==> src/rtl/gpr_writeback_arbiter_pkg.sv <==
// Shared constants and types for the GPR write-back arbiter: data width,
// register addressing and the source index encoding used by the round-robin.
package gpr_writeback_arbiter_pkg;

   localparam int GPU_DDATA_WIDTH = 32;
   localparam int REG_AW          = 5;
   localparam int NREG            = 32;
   localparam int NSRC            = 3;

   typedef enum logic [1:0] {
      SRC_ALU = 2'd0,
      SRC_LSU = 2'd1,
      SRC_MDU = 2'd2
   } src_e;

   // Successor in the rotating priority order ALU -> LSU -> MDU -> ALU.
   function automatic src_e next_src(input src_e s);
      case (s)
         SRC_ALU: next_src = SRC_LSU;
         SRC_LSU: next_src = SRC_MDU;
         default: next_src = SRC_ALU;
      endcase
   endfunction

endpackage

==> src/rtl/gpr_wb_rr_arb3.sv <==
// Three-requester round-robin arbiter: one-hot grant from the requests and a
// rotating priority pointer that moves past the most recent winner.
module gpr_wb_rr_arb3
   import gpr_writeback_arbiter_pkg::*;
(
   input  logic        clk,
   input  logic        rst_n,
   input  logic [2:0]  i_req,
   output logic [2:0]  o_gnt,
   output logic        o_any,
   output src_e        o_src
);

   src_e r_ptr;
   logic w_any;
   src_e w_src;

   // NOTE: every variable written here gets a default first, otherwise the
   // paths that do not assign it would infer a latch.
   always_comb begin
      src_e cand;
      w_any = 1'b0;
      w_src = r_ptr;
      cand  = r_ptr;
      for (int i = 0; i < NSRC; i++) begin
         if (!w_any && i_req[cand]) begin
            w_any = 1'b1;
            w_src = cand;
         end
         cand = next_src(cand);
      end
   end

   // NOTE: state registers use non-blocking assignments so every flop samples
   // pre-edge values regardless of process evaluation order.
   always_ff @(posedge clk or negedge rst_n) begin
      if (!rst_n) begin
         r_ptr <= SRC_ALU;
      end else if (w_any) begin
         r_ptr <= next_src(w_src);
      end
   end

   assign o_gnt = w_any ? (3'b001 << w_src) : 3'b000;
   assign o_any = w_any;
   assign o_src = w_src;

endmodule

==> src/rtl/gpr_writeback_arbiter.sv <==
// Single write-port producer for the integer GPR file: arbitrates ALU/LSU/MDU
// results, registers the write and tracks pending destinations.
module gpr_writeback_arbiter
   import gpr_writeback_arbiter_pkg::*;
#(
   parameter int DW = GPU_DDATA_WIDTH
)
(
   input  logic              clk,
   input  logic              rst_n,
   input  logic              alu_valid,
   output logic              alu_ready,
   input  logic [REG_AW-1:0] alu_rd,
   input  logic [DW-1:0]     alu_data,
   input  logic              lsu_valid,
   output logic              lsu_ready,
   input  logic [REG_AW-1:0] lsu_rd,
   input  logic [DW-1:0]     lsu_data,
   input  logic              mdu_valid,
   output logic              mdu_ready,
   input  logic [REG_AW-1:0] mdu_rd,
   input  logic [DW-1:0]     mdu_data,
   input  logic              sb_set_valid,
   input  logic [REG_AW-1:0] sb_set_addr,
   output logic [NREG-1:0]   sb_busy,
   output logic              rd0_wen,
   output logic [REG_AW-1:0] rd0_addr,
   output logic [DW-1:0]     rd0_data
);

   logic [2:0]        w_req;
   logic [2:0]        w_gnt;
   logic              w_any;
   src_e              w_src;
   logic [REG_AW-1:0] w_rd;
   logic [DW-1:0]     w_data;
   logic              w_commit;
   logic [NREG-1:0]   w_busy_nxt;

   logic              r_wen;
   logic [REG_AW-1:0] r_addr;
   logic [DW-1:0]     r_data;
   logic [NREG-1:0]   r_busy;

   // Requests are masked in reset so no ready can escape while rst_n is low.
   assign w_req = {mdu_valid, lsu_valid, alu_valid} & {3{rst_n}};

   gpr_wb_rr_arb3 u_arb (
      .clk   (clk),
      .rst_n (rst_n),
      .i_req (w_req),
      .o_gnt (w_gnt),
      .o_any (w_any),
      .o_src (w_src)
   );

   assign alu_ready = w_gnt[SRC_ALU];
   assign lsu_ready = w_gnt[SRC_LSU];
   assign mdu_ready = w_gnt[SRC_MDU];

   always_comb begin
      w_rd   = alu_rd;
      w_data = alu_data;
      case (w_src)
         SRC_LSU: begin
            w_rd   = lsu_rd;
            w_data = lsu_data;
         end
         SRC_MDU: begin
            w_rd   = mdu_rd;
            w_data = mdu_data;
         end
         default: ;
      endcase
   end

   // A grant to x0 is consumed but never reaches the register file.
   assign w_commit = w_any && (w_rd != '0);

   // Set is applied after clear so a new producer wins over a retiring one.
   always_comb begin
      w_busy_nxt = r_busy;
      if (w_commit) begin
         w_busy_nxt[w_rd] = 1'b0;
      end
      if (sb_set_valid && (sb_set_addr != '0)) begin
         w_busy_nxt[sb_set_addr] = 1'b1;
      end
      w_busy_nxt[0] = 1'b0;
   end

   always_ff @(posedge clk or negedge rst_n) begin
      if (!rst_n) begin
         r_wen  <= 1'b0;
         r_addr <= '0;
         r_data <= '0;
      end else begin
         r_wen <= w_commit;
         if (w_commit) begin
            r_addr <= w_rd;
            r_data <= w_data;
         end
      end
   end

   // NOTE: the scoreboard must be reset; stale busy bits after reset would
   // stall issue forever on destinations nobody is going to write.
   always_ff @(posedge clk or negedge rst_n) begin
      if (!rst_n) begin
         r_busy <= '0;
      end else begin
         r_busy <= w_busy_nxt;
      end
   end

   assign rd0_wen  = r_wen;
   assign rd0_addr = r_addr;
   assign rd0_data = r_data;
   assign sb_busy  = r_busy;

endmodule

==> config.mk <==
export PLATFORM = asap7
export DESIGN_NAME = gpr_writeback_arbiter
export DESIGN_NICKNAME = d
export VERILOG_FILES = /design/src/rtl/gpr_writeback_arbiter_pkg.sv /design/src/rtl/gpr_wb_rr_arb3.sv /design/src/rtl/gpr_writeback_arbiter.sv
export SDC_FILE = /design/constraint.sdc
export NUM_CORES = 1
export LEC_CHECK = 0
export BUFFER_PORTS_ARGS = -buffer_cell BUFx2_ASAP7_75t_R
export CAP_MARGIN = 20
export CORE_UTILIZATION = 50
export CORNER = TC
export DETAILED_ROUTE_END_ITERATION = 7
export GPL_TIMING_DRIVEN = 0
export MAX_ROUTING_LAYER = M5
export PLACE_DENSITY = 0.82
export SLEW_MARGIN = 15
export SYNTH_ARGS = -nofsm -noshare
export SYNTH_HDL_FRONTEND = slang
export SYNTH_SLANG_ARGS = --single-unit
==> constraint.sdc <==
# times in ps, capacitances in fF
create_clock -name clk -period 470 [get_ports clk]
set_input_delay 94 -clock clk [delete_from_list [all_inputs] [get_ports clk]]
set_output_delay 94 -clock clk [all_outputs]
set_load 2 [all_outputs]
==> results of run 1 <==
## flip-flops by register name, summed over array words and instances, names as in the netlist
signal	count
rd0_addr	5
rd0_data	32
sb_busy	31
rd0_wen	1
u_arb.r_ptr	2
## worst reg2reg max path, stage delays in order (launching register included)
cell and delay, ps:
DFFASRHQNx1 63, BUFx6f 25, OR2x2 28, OA211x2 37, AO21x1 26, BUFx6f 24
AND2x4 22, AO221x2 46, OR5x1 53, BUFx6f 25, NAND2x2 28, BUFx3 28
AO22x1 22
## worst min path at each step
stage	from	endpoint	slack, ps
floorplan	sb_busy[28]$_DFF_PN0_	sb_busy[28]$_DFF_PN0_	55
global placement	sb_busy[24]$_DFF_PN0_	sb_busy[24]$_DFF_PN0_	57
detailed placement	sb_busy[24]$_DFF_PN0_	sb_busy[24]$_DFF_PN0_	57
CTS	rst_n	rd0_data[15]$_DFFE_PN0P_	32
global route	rst_n	rd0_data[15]$_DFFE_PN0P_	21
finish	rst_n	rd0_data[15]$_DFFE_PN0P_	22
## power by group through the flow
stage	registers (mW)	clock network [mW]	logic, mW
4_1_cts	0.304	0.128	0.409
6_report	0.304	0.127	0.414
5_1_grt	0.308	0.134	0.434
2_1_floorplan	0.304	0	0.281
3_5_place_dp	0.310	0	0.407
3_3_place_gp	0.309	0	0.402
## cell type report
cell class	instances	share of cell area (%)
Multi-Input combinational cell	240	32.66
Sequential cell	71	32.27
Timing Repair Buffer	198	17.90
Inverter	84	4.406
Buffer	35	4.038
Tie cell	72	3.776
Tap cell	80	2.797
Clock buffer	13	1.976
Clock inverter	2	0.1748
## cell usage in the layout (no fill, tap or decap), types with 2 or more instances in the layout
cell         netlist  routed
AND2x2             5       5
AND2x4             2       2
AND3x1            22      22
AND4x1             2       2
AO21x1            62      62
AO221x2            2       4
AO222x2           33      33
AO22x1             4       4
AO32x1             2       2
AOI21x1            9       9
AOI221x1           4       4
BUFx2             24     213
BUFx3              7       7
BUFx4              0       9
BUFx6f             5      10
BUFx8              0       3
DFFASRHQNx1       71      71
INVx1             84      84
INVx3              0       2
NAND2x1            5       5
NAND2x2            1       2
OA211x2            6       6
OA21x2            34      34
OAI21x1           17      17
OAI22x1            7       7
OR2x2              3       3
OR3x1             10      10
OR4x1              2       2
TIEHIx1            1      71
## cell families after synthesis
family                    Yosys count
DFF                                71
other                               2
and+or+nand+nor                    55
xor gates and xnor gates            1
AOI/OAI and AO/OA                 183
buffers and inverters             120
## per-stage QoR
step                setup TNS (ps)  worst slack (ps)  hold slack, ps  util [%]
floorplan                        0             27.92           55.24         -
global placement             -9714            -171.1           57.46     67.82
detailed placement           -6934            -132.9           57.14     67.83
CTS                              0             3.256           32.17     69.68
global route               -0.2109           -0.2109           21.23     70.44
finish                    -0.08155          -0.08155           21.58     70.44
## cell usage after synthesis
master and n:
AO222x2 33, AOI221x1 4, DFFASRHQNx1 71, OR4x1 2, INVx1 84, AO22x1 4, XNOR2x2 1, OR3x1 10
AO221x2 2, OR2x2 3, OR5x1 1, NAND2x1 5, BUFx2 24, NOR2x1 1, AOI21x1 9, OA21x2 34
TIEHIx1 1, BUFx6f 5, BUFx3 7, NAND2x2 1, AO21x1 62, OAI21x1 17, AND4x1 2, AO221x1 3
OAI22x1 7, NOR3x1 1, AND2x2 5, OA211x2 6, AND3x1 22, TIELOx1 1, AO32x1 2, AND2x4 2
## timing repair
item | in CTS | in global routing
endpoints found under the setup margin | 51 | 30
pin swaps | 0 | 2
setup buffers | 1 | 1
resized for setup | 10 | 16
hold buffers | 0 | 0
cloned | 0 | 4
## per-layer routing
layer | GRT usage [%] | vias up | wire length (um)
M4 | 3.183 | 139 | 183
M6 | - | 0 | 0
M2 | 26.02 | 2874 | 550
M3 | 23.91 | 466 | 794
M7 | - | - | 0
M5 | 5.536 | 0 | 119
M1 | - | 2028 | -
==> summary.txt, run 1 <==
Row Count: 40
Critical path capture point type: register
Area grow syn2layout: 37.10%
Pin count of the biggest net entering global routing: 73
Failing checks: negative setup slack
Max-cap violations: 0
# port buffers: 193
Clock transition at path regs: 23 ps
Critical path's slowest cell: OR5x1
Largest family of logic cells by synthesized area: compound AO/OA/AOI/OAI gates
1st-iter DRT viols: 181
YS warnings: 1
Largest stage delay on the critical path: 52 ps
CP arrival: 513 ps
Critical path's top delay family: buffers and inverters
Setup slack after layout: -0.08155 ps
Post-synthesis sequential area ratio: 44.25%
Final instance area: 83.40 sq um
Clock root buffer: BUFx4
Max Root-Sink Buffers: 2
Levels on crit path: 13
Pint: 541.2 uW
Adder-Cell Fraction of Synth Area: 0%
XOR/XNOR share of the synthesized area: 0.2637%
Worst reg2reg path depth: 12
Area of the core: 118.4 sq um
Yosys reg bits: 71
Critical Path RT: 513 ps
Cell taking the most area after synthesis: DFFASRHQNx1
Die area: 169.8 sq um
Combinational group share of total power: 49.0%
Die X: 13.03 um
CP cell instances: BUFx16f > BUFx12f > AND2x2 > OA211x2 > AO21x1 > BUFx6f > AND2x4 > AO221x2 > OR5x1 > BUFx6f > NAND2x2 > BUFx3 > AO22x1
Worst R2R End: rd0_addr[1]$_DFFE_PN0P_
Vias: 5507
Sequential group share of total power: 36.0%
Least-Margin Pin Slew: 124.8 ps
Vias in the first global route: 5377
WP buf/inv: 5
Fraction of layout cells with a size suffix above 1: 47.27%
Vias/cell: 6.927
Outcome: finished with violations
Clock Latency Late Sink: 62 ps
Slew HR: 61.01%
Gr usage total: 15.56%
Initial core utilization: 51.38%
Final std cells w/o fill: 795
Max Fclk: 2.127 GHz
Total Power: 845.7 uW
Multi-input gate area: 27.24 sq um
Power per Cell Area: 10140 mW/mm^2
Post-synthesis compound-gate area fraction: 35.76%
Max IR drop VDD: 7.417 mV
Top cells by area, synth: DFFASRHQNx1, AO222x2, AO21x1
DRT Pass-1 Iters: 4
Global route overflow: 0
Fillcell total: 655
Clock share of power: 15.1%
Final clock skew: 3.916 ps
Setup crit end: rd0_addr[1]$_DFFE_PN0P_
Top cell type's share of synthesized area: 44.25%
RSZ-0062 raised after global routing: true
Final GP Congestion: 0.6154
H-Tree Level Count: 3
Worst r2r src: u_arb.r_ptr[0]$_DFFE_PN0P_
Placed Area: 80.31 sq um
Post-Syn Area per Cell: 0.1408 sq um
Global-route wire length before repair: 2.578 mm
Ports: 195
Switch share: 36.00%
Final period utilization: 100.0%
Mapped Area: 60.83 sq um
DP Cell Count: 775
Startpoint types: input pin
Top cell by count, worst path: BUFx6f
Ant diodes: 0
Dpl hpwl: 1.292 mm
Setup crit start: rst_n
CTS tree: built
Reg area: 26.91 sq um
Reg-to-reg slack, setup: 25 ps
Class of the worst hold path: in2async
Remaining DRCs: 0
Syn Inst Count: 432
Tmin final: 470.1 ps
Worst setup path class: in2reg
Simple-gate share of the synthesized area: 8.461%
Finish-stage setup viols: 1
Synth cell types: 32
Static Leak: 57.53 nW
Crit Path Max Fanout: 72
Chip Height: 13.03 um
Sink Count: 71
Routed WL: 1.648 mm
Hold Fails Final Rpt: 0
DR WL/cell: 2.073 um
Fin nets: 833
Post-DRT Antenna Nets: 0
Total CTS buffers: 9
P_sw: 304.5 uW
Slew Viols, Final: 0
(Power assumes the default switching activity.)
==> inputs of run 2 (changes only) <==
CELL_PAD_IN_SITES_DETAIL_PLACEMENT = 1   (was default)
CELL_PAD_IN_SITES_GLOBAL_PLACEMENT = 1   (was default)
CORE_UTILIZATION = 38   (was 50)
==> summary.txt, run 2 (same netlist as run 1, synthesis figures left out) <==
Dpl ws: -60.09 ps (+72.84 ps)
Commonest non-fill, non-tap cell in the layout: BUFx2
Row Count: 46 (+15%)
CTS tree: built
Vias/cell: 6.844 (-1.2%)
Fin nets: 835 (+0.24%)
Post-DRT Antenna Nets: 0 (unchanged)
Largest register FFs: 32 (unchanged)
Slew Viols, Final: 0 (unchanged)
Ports: 195 (unchanged)
Fin util: 53.74% (-17 points)
Area grow syn2layout: 38.06%
Clock root buffer: BUFx4
Gr usage total: 13.60% (-2.0 points)
Chip Height: 14.65 um (+12%)
Final std cells w/o fill: 810 (+1.9%)
1st-iter DRT viols: 119 (-34%)
Final GP Congestion: 0.5932 (-3.6%)
Critical Path RT: 514 ps (about the same)
Slew HR: 72.72% (+12 points)
Area of the core: 156.3 sq um (+32%)
Max IR drop VDD: 2.270 mV (-69%)
DR WL/cell: 2.281 um (+10%)
Finish-stage setup viols: 0 (-1)
Crit Path Max Fanout: 36 (-50%)
Power per Cell Area: 10210 mW/mm^2 (+0.73%)
Routed WL: 1.848 mm (+12%)
Max Fclk: 2.170 GHz (+2.0%)
Remaining DRCs: 0 (unchanged)
Tmin final: 460.7 ps (-9.338 ps)
Max-cap violations: 0 (unchanged)
Vias: 5544 (+0.67%)
Pin count of the biggest net entering global routing: 38 (-48%)
Startpoint types: input pin
Vias in the first global route: 5479 (+1.9%)
Dpl hpwl: 1.498 mm (+16%)
DRT Pass-1 Iters: 4 (unchanged)
Fraction of layout cells with a size suffix above 1: 47.21% (-0.058 points)
Worst setup path class: in2reg
Ant diodes: 0 (unchanged)
Static Leak: 57.77 nW (+0.42%)
Fillcell total: 1185 (+81%)
Sink Count: 71 (unchanged)
Leading cell types in the layout, fill and taps excluded: BUFx2, INVx1, DFFASRHQNx1, TIEHIx1, AO21x1
Global route overflow: 0 (unchanged)
Hold Fails Final Rpt: 0 (unchanged)
Initial core utilization: 38.93% (-12 points)
DP Cell Count: 789 (+1.8%)
Total CTS buffers: 9 (unchanged)
Critical path capture point type: register
Hold buffers post-CTS: 0 (unchanged)
Clock Latency Late Sink: 64 ps (+2 ps)
Setup TNS Final: 0 ps (+0.08155 ps)
Global-route wire length before repair: 2.804 mm (+8.8%)
# port buffers: 193 (unchanged)
Final period utilization: 98.03% (-2.0 points)
Final clock skew: 4.537 ps (+0.6203 ps)
Setup slack after layout: 9.257 ps (+9.338 ps)
Max Root-Sink Buffers: 2 (unchanged)
CP arrival: 505 ps (-8 ps)
H-Tree Level Count: 3 (unchanged)
Class of the worst hold path: in2async
Clock transition at path regs: 23 ps (about the same)
Least-Margin Pin Slew: 87.28 ps (-37.48 ps)
Die X: 14.65 um (+12%)
Die area: 214.7 sq um (+26%)
Outcome: completed
-- run 2: changes by cell type in the layout (fill, tap and decap cells not counted), moves of 2 or more --
| cell | previous run | this run |
|---|---|---|
| BUFx10 | 1 | 3 |
| BUFx8 | 3 | 1 |
| BUFx6f | 10 | 6 |
| BUFx3 | 7 | 13 |
-- run 2: per-stage QoR --
stage	cell area, sq um	hold slack, ps	power [mW]
4_1_cts	83.25	36.09	0.8582
3_5_place_dp	81.30	58.84	0.7247
3_3_place_gp	80.64	57.55	0.7147
6_report	83.98	37.00	0.8578
2_1_floorplan	63.89	55.24	0.5851
5_1_grt	83.98	33.16	0.8897
-- run 2: cell type report --
class / count / area (sq um) / area share, %
Buffer: 36 / 3.368 / 4.010
Clock buffer: 13 / 1.706 / 2.031
Clock inverter: 3 / 0.2479 / 0.2951
Inverter: 84 / 3.674 / 4.375
Multi-Input combinational cell: 240 / 27.16 / 32.34
Sequential cell: 71 / 26.91 / 32.05
Tap cell: 92 / 2.683 / 3.194
Tie cell: 72 / 3.149 / 3.750
Timing Repair Buffer: 199 / 15.08 / 17.95
-- run 2: path summary, 6_finish.rpt --
check | cells past startpoint | end | slack [ps] | from
min | 2 | rd0_data[2]$_DFFE_PN0P_ | 37 | rst_n
min in group clk | 2 | sb_busy[28]$_DFF_PN0_ | 48 | sb_set_addr[0]
min reg2reg | 1 | sb_busy[8]$_DFF_PN0_ | 58 | sb_busy[8]$_DFF_PN0_
max in group asynchronous | 3 | sb_busy[16]$_DFF_PN0_ | 363 | rst_n
max | 13 | rd0_data[19]$_DFFE_PN0P_ | 9 | rst_n
max reg2reg | 12 | rd0_data[19]$_DFFE_PN0P_ | 33 | u_arb.r_ptr[0]$_DFFE_PN0P_
-- run 2: timing repair --
item	in CTS	in global routing
setup buffers	0	4
gates resized for setup	0	9
endpoints found under the setup margin	0	34
-- run 2: routing by layer --
| layer | global-route usage (%) | vias to the layer above | routed length, um |
|---|---|---|---|
| M7 | - | - | 0 |
| M6 | - | 0 | 0 |
| M5 | 5.198 | 0 | 137 |
| M4 | 2.475 | 135 | 146 |
| M3 | 21.54 | 380 | 896 |
| M2 | 21.86 | 2996 | 668 |
| M1 | - | 2033 | - |
-- run 2: report_power, final --
| part | internal (mW) | total [mW] | leakage (nW) | switching, mW |
|---|---|---|---|---|
| clock network | 0.0710 | 0.136 | 2.52 | 0.0653 |
| logic | 0.206 | 0.416 | 42.0 | 0.210 |
| registers | 0.269 | 0.305 | 13.2 | 0.0362 |
-- run 2: critical path, cell delays in order --
cell	delay [ps]
BUFx3	17
BUFx16f	23
BUFx12f	32
OA211x2	36
OR2x2	23
AO221x1	41
BUFx6f	30
AO221x2	44
OR5x1	41
BUFx3	28
NAND2x2	24
BUFx6f	25
OA21x2	23
==> inputs of run 3 (changes only) <==
CAP_MARGIN = default   (was 20)
clock period = 425 ps   (was 470 ps; I/O delays follow)
==> summary.txt, run 3 (same netlist as run 1, synthesis figures left out) <==
Outcome: completed
Vias in the first global route: 5587 (+2.0%)
CP cell instances: BUFx6f > BUFx6f > OA211x2 > OR2x2 > AO221x2 > BUFx6f > AO221x2 > OR5x1 > NAND2x2 > BUFx6f > OA21x2
DRT Pass-1 Iters: 4 (unchanged)
Placed Area: 81.53 sq um (+0.29%)
Remaining DRCs: 0 (unchanged)
Hold Fails Final Rpt: 0 (unchanged)
Max Root-Sink Buffers: 2 (unchanged)
CTS tree: built
Fraction of layout cells with a size suffix above 1: 48.97% (+1.8 points)
Leading cell types in the layout, fill and taps excluded: BUFx2, INVx1, DFFASRHQNx1, TIEHIx1, AO21x1
Commonest non-fill, non-tap cell in the layout: BUFx2
Max-cap violations: 0 (unchanged)
Tmin final: 423.8 ps
Reg area: 26.91 sq um (unchanged)
Sink Count: 71 (unchanged)
Ant diodes: 0 (unchanged)
DR WL/cell: 2.317 um (+1.5%)
Critical path capture point type: register
Multi-input gate area: 27.21 sq um (+0.16%)
Pin count of the biggest net entering global routing: 36 (-5.3%)
Max Fclk: 2.360 GHz
Crit Path Max Fanout: 8 (-78%)
Top cell by count, worst path: BUFx6f
Worst setup path class: reg2reg
H-Tree Level Count: 3 (unchanged)
Post-DRT Antenna Nets: 0 (unchanged)
Slew HR: 73.68% (+0.96 points)
Routed WL: 1.902 mm (+2.9%)
RSZ-0062 raised after global routing: true
Final GP Congestion: 0.5797 (-2.3%)
Area grow syn2layout: 40.58%
Initial core utilization: 38.93% (unchanged)
M4 wire len: 139 um (-4.8%)
Max IR drop VDD: 2.271 mV (about the same)
1st-iter DRT viols: 160 (+34%)
Largest register FFs: 32 (unchanged)
Final clock skew: 4.125 ps (-0.4114 ps)
Clock Latency Late Sink: 63 ps (about the same)
Class of the worst hold path: in2async
Clock transition at path regs: 22 ps (about the same)
M2 WL: 691 um (+3.4%)
Setup TNS Final: 0 ps (unchanged)
Vias/cell: 6.844 (about the same)
Final period utilization: 99.71%
Final instance area: 85.51 sq um (+1.8%)
Static Leak: 60.21 nW (+4.2%)
Ports: 195 (unchanged)
M3 wire length: 941 um (+5.0%)
Hold buffers post-CTS: 0 (unchanged)
Vias: 5619 (+1.4%)
Global route overflow: 0 (unchanged)
Fin nets: 846 (+1.3%)
Slew Viols, Final: 0 (unchanged)
Finish-stage setup viols: 0 (unchanged)
# port buffers: 193 (unchanged)
Row Count: 46 (unchanged)
Critical path's slowest cell: DFFASRHQNx1
Largest stage delay on the critical path: 62 ps (+18 ps)
Chip Height: 14.65 um (unchanged)
Startpoint types: register
Total CTS buffers: 9 (unchanged)
Area of the core: 156.3 sq um (unchanged)
Dpl hpwl: 1.465 mm (-2.2%)
CP arrival: 469 ps (-36 ps)
Fillcell total: 1208 (+1.9%)
Global-route wire length before repair: 2.906 mm (+3.6%)
Critical Path RT: 470 ps (-44 ps)
Highest metal used: M5
Clock root buffer: BUFx4
Gr usage total: 14.15% (+0.55 points)
Least-Margin Pin Slew: 84.22 ps (-3.061 ps)
Die X: 14.65 um (unchanged)
Die area: 214.7 sq um (unchanged)
Power per Cell Area: 11270 mW/mm^2 (+10%)
[run 3: worst paths after layout]
path | start | endpoint | slack (ps) | cells after the start
worst max-delay path | u_arb.r_ptr[0]$_DFFE_PN0P_ | rd0_data[23]$_DFFE_PN0P_ | 1 | 11
max in group asynchronous | rst_n | sb_busy[27]$_DFF_PN0_ | 336 | 3
worst min-delay path | rst_n | rd0_data[12]$_DFFE_PN0P_ | 10 | 1
worst max register to register | u_arb.r_ptr[0]$_DFFE_PN0P_ | rd0_data[23]$_DFFE_PN0P_ | 1 | 11
min in group clk | sb_set_addr[0] | sb_busy[28]$_DFF_PN0_ | 39 | 2
worst min register to register | sb_busy[24]$_DFF_PN0_ | sb_busy[24]$_DFF_PN0_ | 57 | 1
[run 3: repair_timing]
action,in CTS,in global routing
hold endpoints to repair,0,0
pin swaps,3,8
setup endpoints to repair,44,36
setup buffers,14,1
gates resized for setup,17,5
cloned,5,0
[run 3: final cells by class]
class / count / share of cell area [%]
Clock inverter: 1 / 0.08525
Tap cell: 92 / 3.137
Buffer: 33 / 3.802
Clock buffer: 15 / 2.251
Timing Repair Buffer: 214 / 19.44
Inverter: 84 / 4.314
Tie cell: 72 / 3.683
Sequential cell: 71 / 31.47
Multi-Input combinational cell: 239 / 31.82
[run 3: through the flow]
step | util [%] | cells | power (mW) | hold WS [ps] | worst slack [ps]
global route | 54.72 | 821 | 0.9984 | 5.260 | -9.762
finish | 54.72 | 821 | 0.9638 | 10.06 | 1.226
detailed placement | 52.17 | 789 | 0.8022 | 57.57 | -125.3
floorplan | - | 502 | 0.6483 | 55.24 | 0.6187
global placement | 51.75 | 787 | 0.7925 | 57.46 | -209.2
CTS | 54.62 | 821 | 0.9653 | 8.465 | 1.456
[run 3: critical path: cells and delay by family (launching register included)]
| kind | cells | cell delay [ps] |
|---|---|---|
| AO/OA/AOI/OAI | 4 | 127 |
| AND/OR/NAND/NOR | 3 | 120 |
| buffers and inverters | 4 | 92 |
| flip-flops | 1 | 62 |
[run 3: metal layers]
layer	vias up	GRT usage [%]
M6	0	-
M3	372	22.38
M1	2054	-
M2	3054	23.30
M5	0	5.062
M7	-	-
M4	139	2.345
[run 3: report_power, final]
| part | total (mW) | leakage [nW] | switching (mW) | internal (mW) |
|---|---|---|---|---|
| registers | 0.337 | 13.2 | 0.0400 | 0.297 |
| clock network | 0.154 | 2.55 | 0.0698 | 0.0842 |
| logic | 0.472 | 44.4 | 0.236 | 0.237 |
| total | 0.964 | 60.2 | 0.346 | 0.618 |
